File: config.mk
export PLATFORM = asap7
export DESIGN_NAME = sync_catch_flat
export DESIGN_NICKNAME = d
export VERILOG_FILES = /design/src/rtl/sync_catch_if.sv /design/src/rtl/sync_catch.sv /design/src/flat_wrapper.sv
export SDC_FILE = /design/constraint.sdc
export NUM_CORES = 1
export LEC_CHECK = 0
export ABC_AREA = 1
export BUFFER_PORTS_ARGS = -buffer_cell BUFx2_ASAP7_75t_R
export CAP_MARGIN = 20
export CORE_MARGIN = 0.5
export CORE_UTILIZATION = 40
export CORNER = BC
export CTS_BUF_LIST = BUFx8_ASAP7_75t_R
export DETAILED_ROUTE_END_ITERATION = 7
export SETUP_SLACK_MARGIN = 15.0
export SKIP_LAST_GASP = 1
export SLEW_MARGIN = 30
export SYNTH_ARGS = -nofsm -noshare
export SYNTH_HDL_FRONTEND = slang
export SYNTH_SLANG_ARGS = --single-unit
export TNS_END_PERCENT = 5
File: constraint.sdc
# times in ps, capacitances in fF
create_clock -name clk -period 340 [get_ports clk]
set_clock_uncertainty 10 [all_clocks]
set_input_delay 68 -clock clk [delete_from_list [all_inputs] [get_ports clk]]
set_output_delay 68 -clock clk [all_outputs]
set_load 2 [all_outputs]
File: src/rtl/sync_catch_if.sv
// SYNC receive bundle: the asynchronous SYNC line in, frame alignment and status out.
interface sync_catch_if #(
    parameter int unsigned CNT_W = 10
);
    logic             sync_in;
    logic             frame_start;
    logic [CNT_W-1:0] frame_pos;
    logic             aligned;
    logic             resync;
    logic [7:0]       resync_count;
    logic             sync_timeout;

    // Upstream/consumer side: drives SYNC, observes alignment.
    modport master (
        output sync_in,
        input  frame_start,
        input  frame_pos,
        input  aligned,
        input  resync,
        input  resync_count,
        input  sync_timeout
    );

    // Receiver side.
    modport slave (
        input  sync_in,
        output frame_start,
        output frame_pos,
        output aligned,
        output resync,
        output resync_count,
        output sync_timeout
    );
endinterface

File: src/rtl/sync_catch.sv
// Receive side of the board SYNC line: synchronizes sync_in, aligns a free-running frame
// position counter to it and reports alignment, out-of-phase re-syncs and missing SYNC.
module sync_catch #(
    parameter int unsigned FRAME_LEN = 1024,
    parameter int unsigned TIMEOUT   = 1100000,
    parameter int unsigned CNT_W     = $clog2(FRAME_LEN)
) (
    input logic         clk,
    input logic         reset_n,
    sync_catch_if.slave bus
);
    localparam logic [CNT_W-1:0] LastPos    = CNT_W'(FRAME_LEN - 1);
    localparam logic [23:0]      TimeoutVal = 24'(TIMEOUT);

    if (FRAME_LEN < 2) begin : g_bad_frame_len
        $error("FRAME_LEN must be at least 2");
    end
    if (TIMEOUT >= (1 << 24)) begin : g_bad_timeout
        $error("TIMEOUT must fit in 24 bits");
    end

    typedef enum logic [0:0] {StWait, StRun} state_e;

    state_e           state_q, state_d;
    logic             s1_q, s2_q, s3_q;
    logic             s_edge;
    logic [23:0]      tmo_cnt_q, tmo_cnt_d;
    logic [CNT_W-1:0] pos_q, pos_d;
    logic             fs_q, fs_d;
    logic             aligned_q, aligned_d;
    logic             rs_q, rs_d;
    logic [7:0]       rcnt_q, rcnt_d;
    logic             tmo_q, tmo_d;

    // Two-flop synchronizer plus an edge register; a held level yields one edge.
    always_ff @(posedge clk or negedge reset_n) begin
        if (!reset_n) begin
            s1_q <= 1'b0;
            s2_q <= 1'b0;
            s3_q <= 1'b0;
        end else begin
            s1_q <= bus.sync_in;
            s2_q <= s1_q;
            s3_q <= s2_q;
        end
    end

    assign s_edge = s2_q & ~s3_q;

    always_comb begin
        state_d   = state_q;
        tmo_cnt_d = tmo_cnt_q;
        pos_d     = pos_q;
        fs_d      = 1'b0;
        aligned_d = aligned_q;
        rs_d      = 1'b0;
        rcnt_d    = rcnt_q;
        tmo_d     = tmo_q;

        case (state_q)
            StWait: begin
                pos_d = '0;
                if (tmo_cnt_q != TimeoutVal) begin
                    tmo_cnt_d = tmo_cnt_q + 24'd1;
                end
                // Sticky; a SYNC on the same edge still aligns.
                if (tmo_cnt_d == TimeoutVal) begin
                    tmo_d = 1'b1;
                end
                if (s_edge) begin
                    state_d   = StRun;
                    fs_d      = 1'b1;
                    aligned_d = 1'b1;
                end
            end
            StRun: begin
                if (s_edge && (pos_q != LastPos)) begin
                    pos_d = '0;
                    fs_d  = 1'b1;
                    rs_d  = 1'b1;
                    if (rcnt_q != 8'hff) begin
                        rcnt_d = rcnt_q + 8'd1;
                    end
                end else if (pos_q == LastPos) begin
                    // Natural wrap; an in-phase SYNC lands here too.
                    pos_d = '0;
                    fs_d  = 1'b1;
                end else begin
                    pos_d = pos_q + 1'b1;
                end
            end
            default: state_d = StWait;
        endcase
    end

    always_ff @(posedge clk or negedge reset_n) begin
        if (!reset_n) begin
            state_q   <= StWait;
            tmo_cnt_q <= '0;
            pos_q     <= '0;
            fs_q      <= 1'b0;
            aligned_q <= 1'b0;
            rs_q      <= 1'b0;
            rcnt_q    <= '0;
            tmo_q     <= 1'b0;
        end else begin
            state_q   <= state_d;
            tmo_cnt_q <= tmo_cnt_d;
            pos_q     <= pos_d;
            fs_q      <= fs_d;
            aligned_q <= aligned_d;
            rs_q      <= rs_d;
            rcnt_q    <= rcnt_d;
            tmo_q     <= tmo_d;
        end
    end

    assign bus.frame_start  = fs_q;
    assign bus.frame_pos    = pos_q;
    assign bus.aligned      = aligned_q;
    assign bus.resync       = rs_q;
    assign bus.resync_count = rcnt_q;
    assign bus.sync_timeout = tmo_q;
endmodule

File: src/flat_wrapper.sv
// flat-port wrapper written by rule: the top's interface ports become plain ports
module sync_catch_flat 
#(
    parameter int unsigned FRAME_LEN = 1024,
    parameter int unsigned TIMEOUT   = 1100000,
    parameter int unsigned CNT_W     = $clog2(FRAME_LEN)
)
  (clk, reset_n, bus_sync_in, bus_frame_start, bus_frame_pos, bus_aligned, bus_resync, bus_resync_count, bus_sync_timeout);
  sync_catch_if #(.CNT_W(CNT_W)) bus_i ();
  input logic clk;
  input logic reset_n;
  input wire logic [$bits(bus_i.sync_in)-1:0] bus_sync_in;
  output wire logic [$bits(bus_i.frame_start)-1:0] bus_frame_start;
  output wire logic [$bits(bus_i.frame_pos)-1:0] bus_frame_pos;
  output wire logic [$bits(bus_i.aligned)-1:0] bus_aligned;
  output wire logic [$bits(bus_i.resync)-1:0] bus_resync;
  output wire logic [$bits(bus_i.resync_count)-1:0] bus_resync_count;
  output wire logic [$bits(bus_i.sync_timeout)-1:0] bus_sync_timeout;
  assign bus_i.sync_in = bus_sync_in;
  assign bus_frame_start = bus_i.frame_start;
  assign bus_frame_pos = bus_i.frame_pos;
  assign bus_aligned = bus_i.aligned;
  assign bus_resync = bus_i.resync;
  assign bus_resync_count = bus_i.resync_count;
  assign bus_sync_timeout = bus_i.sync_timeout;
  sync_catch #(.FRAME_LEN(FRAME_LEN), .TIMEOUT(TIMEOUT), .CNT_W(CNT_W)) u_core (.clk(clk), .reset_n(reset_n), .bus(bus_i));
endmodule
==> results of run 1 <==
==> area by class of cell <==
type | instances | area, sq um
multi-input combinational | 222 | 24.5
tie | 50 | 2.19
clock buffer | 6 | 1.05
tap | 78 | 2.27
clock inverter | 1 | 0.0729
fill | 592 | 59.5
inverter | 47 | 2.07
sequential | 50 | 19.0
timing repair buffer | 26 | 1.92
==> critical path: cells and delay by family, from the launching register on <==
| kind | cells | cell delay, ps |
|---|---|---|
| compound gates | 2 | 21 |
| simple gates | 6 | 133 |
| xor+xnor | 1 | 26 |
| flops | 1 | 57 |
==> power by group <==
| group | leakage (nW) | switching, mW | internal, mW |
|---|---|---|---|
| sequential | 5.39 | 0.0363 | 0.200 |
| combinational | 19.8 | 0.106 | 0.106 |
| clock | 0.962 | 0.0722 | 0.0816 |
==> Yosys cell counts, drive strengths merged <==
cell and n:
DFFASRHQN 50, INV 47, NOR2 42, NAND2 38, AO21 23, OAI21 22
XOR2 20, NAND3 19, AND2 18, AOI21 10, AND4 8, BUF 7
AND3 6, NOR3 6, OA21 3, OR2 3, AOI211 1, OA211 1
OR3 1, TIEHI 1, XNOR2 1
==> metal layers <==
metal | wire [um] | global-route usage | share of wire | vias to the layer above
M1 | - | - | - | 1128
M4 | 39 | 0.0173 | 0.054 | 16
M6 | 0 | 0 | 0 | 0
M2 | 310 | 0.165 | 0.43 | 1579
M5 | 14 | 0.0178 | 0.020 | 0
M7 | 0 | 0 | 0 | -
M3 | 353 | 0.138 | 0.49 | 90
==> logic make-up (layout without fill, tap and decap cells) <==
| kind of cell | count (synthesis) | count (layout) | share of synthesized area |
|---|---|---|---|
| AOI/OAI and AO/OA | 60 | 60 | 0.138 |
| xor gates and xnor gates | 21 | 21 | 0.0740 |
| buffers and inverters | 54 | 80 | 0.0560 |
| DFF | 50 | 50 | 0.411 |
| other | 1 | 50 | 0.000948 |
| and+or+nand+nor | 141 | 141 | 0.321 |
==> how the worst max path moves through the flow <==
stage / from / end / slack, ps / cells after the start
after floorplan: u_core.tmo_cnt_q[0] / u_core.bus.sync_timeout / 92 / 9
after global placement: u_core.tmo_cnt_q[0] / u_core.bus.sync_timeout / 81 / 9
after detailed placement: u_core.tmo_cnt_q[0] / u_core.bus.sync_timeout / 76 / 9
after CTS: u_core.tmo_cnt_q[0] / u_core.bus.sync_timeout / 74 / 9
after global routing: u_core.tmo_cnt_q[0] / u_core.bus.sync_timeout / 66 / 9
final: u_core.tmo_cnt_q[0] / u_core.bus.sync_timeout / 75 / 9
==> stage by stage <==
| step | cell area [sq um] | power (mW) | utilization | cells | hold WS (ps) |
|---|---|---|---|---|---|
| 3_3_place_gp | 51.9 | 0.453 | 0.461 | 473 | 20.9 |
| 6_report | 53.1 | 0.602 | 0.471 | 480 | 18.3 |
| 5_1_grt | 53.1 | 0.625 | 0.471 | 480 | 15.9 |
| 2_1_floorplan | 48.3 | 0.417 | - | 376 | 20.8 |
| 4_1_cts | 53.1 | 0.609 | 0.471 | 480 | 17.5 |
| 3_5_place_dp | 51.9 | 0.454 | 0.461 | 473 | 21.6 |
==> summary.md, run 1 <==
| Metric | Value |
|---|---|
| Antenna diodes | 0 |
| All-Layer GR Usage | 0.0688 |
| CTS resizes | 0 |
| Status | finished, final reports clean |
| Critical Path Start Type | flop |
| Slowest stage delay, CP | about 57 ps |
| Number of setup buffers added after CTS | 0 |
| CTS tree | done |
| Cells after Synth | 327 |
| RD Place Congestion | 0.520 |
| Pwr/cell area | roughly 11000 nW/um^2 |
| DR WL/cell | 1.49 um |
| Sequential area share after synthesis | 0.411 |
| R2R cell count | 9 |
| Fmax | between 3000 and 4000 MHz |
| Root buffer cell | BUFx8 |
| Post-Place Setup Slack | ~76 ps |
| Avg Synthesized Cell Area | ~0.14 sq um |
| Crit path DAT | 280 ps |
| CTS Buffer Depth | 2 |
| # rows | 39 |
| Post-synth cell types | 27 |
| Warning count from the yosys run | 1 |
| Port bufs | 24 |
| Area Overhead vs Synth | 15.1% |
| H-tree depth | 2 |
| Cells on Worst Hold Path | 1 |
| Max_cap viols | 0 |
| Worst vdd ir | approximately 4.4 mV |
| Cell type with the largest total area after synthesis | DFFASRHQNx1 |
| Leakage Power | between 20 and 30 nW |
| Num CTS Buffers | 5 |
| Cts hold-fix bufs | 0 |
| Final Hold Fails | 0 |
| Die Y | 11.7 um |
| Final Slew Violations | 0 |
| Nets@finish | between 400 and 500 |
| DR DRC count | 0 |
| Top post-synthesis cells by area | DFFASRHQNx1 (41%), NOR2x1 (7.6%), NAND2x1 (6.4%) |
| Largest net degree at the start of global routing | 51 |
| Critical Path RT | approximately 350 ps |
| Routed WL | approximately 720 um |
| First-pass GRT wire length | 1230 um |
| Initial Util | 0.410 |
| Via count | roughly 2800 |
| Share of the synthesized area in the top cell type | 0.411 |
| Total grt overflow | 0 |
| Core box area | roughly 110 sq um |
| CTS sink cnt | 50 |
| RSZ-0062 raised after global routing | no |
| Post-Synthesis Cell Area | between 40 and 50 sq um |
| Die width | between 10 and 15 um |
| Crit path max fanout | 10 |
| Tmin final | ~270 ps |
| Biggest register | u_core.tmo_cnt_q |
| Crit-path cells | NOR2x2, NAND2x2, NOR2x2, NAND3x1, XOR2x1, OAI21x1, NOR2x1, NAND2x1, OAI21x1 |
| Initial DRC Count | 73 |
| Clock latency on the worst-skew pair | ~38 ps |
| CP max stage cell | DFFASRHQNx1 |
| Least-Margin Pin Slew | between 150 and 200 ps |
| CP endpoint kind | flop |
| Share of cells above drive strength 1 | 0.209 |
| Crit Reg-Reg Startpoint | u_core.tmo_cnt_q[0] |
| Hold endpoint | u_core.s1_q |
| Detail Placement HPWL | about 520 um |
| Final TNS setup | 0 ps |
| HP Class | primary input to flop |
| Max reg flops | 24 |
| Flop-to-flop setup slack | 75 ps |
| DIE AREA | about 140 sq um |
| Most frequent cells in the layout | DFFASRHQNx1 (50), TIEHIx1 (50), INVx1 (46), NOR2x1 (40), NAND2x1 (34) |
| Final worst-path setup slack | 74.5 ps |
| Vias in the first global route | roughly 2700 |
| Routed vias/inst | 5.86 |
| Yosys reg bits | 50 |
| Slew headroom | 0.394 |
| Final Setup Violations | 0 |
| Clk slew on worst S/H paths | ~14 ps |
| Kind of critical path | flop to flop |
| Critical R2R Capture | u_core.bus.sync_timeout |
| Antenna Nets Post-Route | 0 |
| First-pass iteration count of the detailed router | 3 |
| IO Count | 25 |
| Hold Crit Start | bus_sync_in |
| Period utilisation layout | 0.781 |
Note: power is estimated with default switching activity, not from simulation.
==> run 2: changes to the inputs <==
--- a/config.mk
+++ b/config.mk
@@ -5,7 +5,7 @@
 export SDC_FILE = /design/constraint.sdc
 export NUM_CORES = 1
 export LEC_CHECK = 0
-export ABC_AREA = 1
+export ABC_AREA = 0
 export BUFFER_PORTS_ARGS = -buffer_cell BUFx2_ASAP7_75t_R
 export CAP_MARGIN = 20
 export CORE_MARGIN = 0.5
==> constraint.sdc (replaced) <==
# times in ps, capacitances in fF
create_clock -name clk -period 210 [get_ports clk]
set_clock_uncertainty 10 [all_clocks]
set_input_delay 42 -clock clk [delete_from_list [all_inputs] [get_ports clk]]
set_output_delay 42 -clock clk [all_outputs]
set_load 2 [all_outputs]
==> run 2 against run 1 <==
Compared with the run above: the flow now finishes with violations (negative setup slack); flip-flop and latch count is the same; via count fell by 16%; maximum frequency increased by 14%; wire length down 18%; cell area decreased by 11%; clock power increased by 53%; worst setup slack lost 97 ps; hold slack worse by 15 ps; area after synthesis is 22% lower; largest cell class is now sequential cells; highest routed layer unchanged.
==> summary.md, run 2 <==
| Metric | Value |
|---|---|
| Initial Util | 0.405 |
| Detail Placement HPWL | ~450 um |
| Pwr/cell area | about 18000 nW/um^2 |
| All-Layer GR Usage | 0.0694 |
| Die width | around 11 um |
| RD Place Congestion | 0.497 |
| Cell type with the largest total area after synthesis | DFFASRHQNx1 |
| Final Setup Violations | 16 |
| Register area | roughly 19 sq um |
| Sequential area share after synthesis | 0.524 |
| CTS sink cnt | 50 |
| Crit-path cells | OR4x1, OR4x2, OR3x2, OR3x1, OR3x1, XOR2x2 |
| Antenna diodes | 0 |
| Yosys reg bits | 50 |
| Largest family of logic cells by synthesized area | simple AND/OR/NAND/NOR gates |
| Avg Synthesized Cell Area | between 0.15 and 0.2 sq um |
| Total grt overflow | 0 |
| Port bufs | 24 |
| HP Class | primary input to flop |
| Post-DP Area | 46.1 sq um |
| Worst path top cell family by delay | simple AND/OR/NAND/NOR gates |
| H-tree depth | 2 |
| Failing checks | negative setup slack |
| Fin cells | roughly 430 |
| Leakage Power | 26.5 nW |
| Biggest register | u_core.tmo_cnt_q |
| Post-Synthesis Cell Area | around 36 sq um |
| DR WL/cell | about 1.4 um |
| Crit path max fanout | 4 |
| Commonest cells post-synth | DFFASRHQNx1 (50), INVx1 (37), OR3x1 (18), XNOR2x2 (18), XOR2x2 (12) |
| Share of the synthesized area in the top cell type | 0.524 |
| Num CTS Buffers | 5 |
| Crit path buffers/inverters | 0 |
| Final worst-path setup slack | -22.1 ps |
| CTS resizes | 0 |
| Status | finished with violations |
| Final Hold Fails | 0 |
| Period utilisation layout | 1.11 |
| Routed WL | ~590 um |
| Clk slew on worst S/H paths | between 15 and 20 ps |
| Root buffer cell | BUFx8 |
| Core box area | ~90 sq um |
| Fmax | 4310 MHz |
| Nets@finish | 358 |
| Tmin final | around 230 ps |
| Critical Path Start Type | flop |
| Adder-cell share of the synthesized area | 0 |
| CTS tree | done |
| CP dominant cell by count | OR3x1 |
| Largest net degree at the start of global routing | 27 |
| Compound-gate portion of the synthesized area | 0.0605 |
| First-pass GRT wire length | approximately 1000 um |
| Fill count | around 500 |
| Area occupied by multi-input gates | between 15 and 20 sq um |
| IO Count | 25 |
| # rows | 35 |
| Worst vdd ir | 5.92 mV |
| Initial DRC Count | 41 |
| Least-Margin Pin Slew | around 84 ps |
| Slowest stage delay, CP | around 43 ps |
| Count leader, synth | DFFASRHQNx1 |
| Warning count from the yosys run | 1 |
| Top FF cell, synth | DFFASRHQNx1 |
| Most frequent cells in the layout | DFFASRHQNx1 (50), TIEHIx1 (50), BUFx3 (47), INVx1 (37), BUFx2 (25) |
| Top post-synthesis cells by area | DFFASRHQNx1 (52%), XNOR2x2 (8.0%), XOR2x2 (5.3%) |
| Max_cap viols | 0 |
| RSZ-0062 raised after global routing | yes |
| Cells after Synth | approximately 230 |
| Post-route cell area | 47.3 sq um |
| Slew headroom | 0.737 |
| Clock latency on the worst-skew pair | 38 ps |
| Placed cells | between 400 and 500 |
| CP max stage cell | DFFASRHQNx1 |
| Critical Path RT | ~220 ps |
| Kind of critical path | flop to flop |
| Antenna Nets Post-Route | 0 |
| Final Slew Violations | 0 |
| CP endpoint kind | flop |
| Via count | ~2400 |
| PnR Total Power | ~0.85 mW |
| Max reg flops | 24 |
| Xor/xnor share of the synthesized area | 0.133 |
| DR DRC count | 0 |
| CTS Buffer Depth | 2 |
| Simple-Gate Fraction of Synth Area | 0.228 |
| Crit path DAT | 246 ps |
| First-pass iteration count of the detailed router | 3 |
| Post-synth cell types | 25 |
| Die Y | ~11 um |
| Area Overhead vs Synth | 30.9% |
| Share of cells above drive strength 1 | 0.394 |
| WHS | around 3.8 ps |
| DIE AREA | roughly 110 sq um |
| Async set-reset flop share out of synthesis | 1.00 |
| Vias in the first global route | around 2300 |
| Routed vias/inst | approximately 5.6 |
==> run 2: cells by family (layout without fill, tap and decap cells) <==
group / Yosys count / in the layout
flops: 50 / 50
buf+inv: 41 / 118
simple gates: 87 / 87
other cells: 1 / 50
compound gates: 20 / 20
xor+xnor: 30 / 30
==> run 2: worst register-to-register path, stage delays in order, from the launching register on <==
cell	delay [ps]
DFFASRHQNx1	43
OR4x1	35
OR4x2	34
OR3x2	26
OR3x1	23
OR3x1	23
XOR2x2	25
==> run 2: metal layers <==
layer	global-route usage	up-vias	wire, um
M6	0	0	0
M5	0.0160	0	13
M2	0.159	1328	248
M7	0	-	0
M4	0.0166	21	28
M3	0.147	72	298
M1	-	955	-
==> run 2: where the power goes <==
group          internal [mW]  switching (mW)  total (mW)  leakage [nW]
clock network          0.114           0.122       0.236         0.892
logic                  0.153           0.125       0.278          20.3
registers              0.307          0.0255       0.332          5.31
total                  0.575           0.272       0.846          26.5
==> run 2: per-stage QoR <==
step                      TNS, ps  setup slack, ps  utilization
after CTS                    -163            -23.1        0.529
final                        -157            -22.1        0.530
after global placement       -116            -19.5        0.516
after detailed placement     -126            -20.9        0.516
after floorplan              -403            -56.0            -
after global routing         -243            -28.6        0.530
==> run 2: final timing paths <==
kind	slack (ps)	from	end	cells past startpoint
worst max-delay path	-22	u_core.tmo_cnt_q[5]	u_core.tmo_cnt_q[21]	6
worst min-delay path	4	bus_sync_in	u_core.s1_q	2
worst max register to register	-22	u_core.tmo_cnt_q[5]	u_core.tmo_cnt_q[21]	6
worst min register to register	22	u_core.s1_q	u_core.s2_q	1
max in group asynchronous	127	reset_n	u_core.bus.frame_pos[0]	2
min in group asynchronous	6	reset_n	u_core.tmo_cnt_q[22]	1
==> run 2: cell type report <==
type                       instances  share of cell area
tie                               50              0.0462
timing repair buffer              74               0.132
inverter                          37              0.0342
tap                               70              0.0431
multi-input combinational        137               0.322
clock inverter                     2             0.00370
sequential                        50               0.400
clock buffer                       5              0.0185
==> run 2: what timing repair did <==
item	4_1_cts	5_1_grt
hold endpoints to repair	1	0
endpoints found under the setup margin	32	32
setup buffers	0	1
pin swaps	1	1
hold buffers	1	0
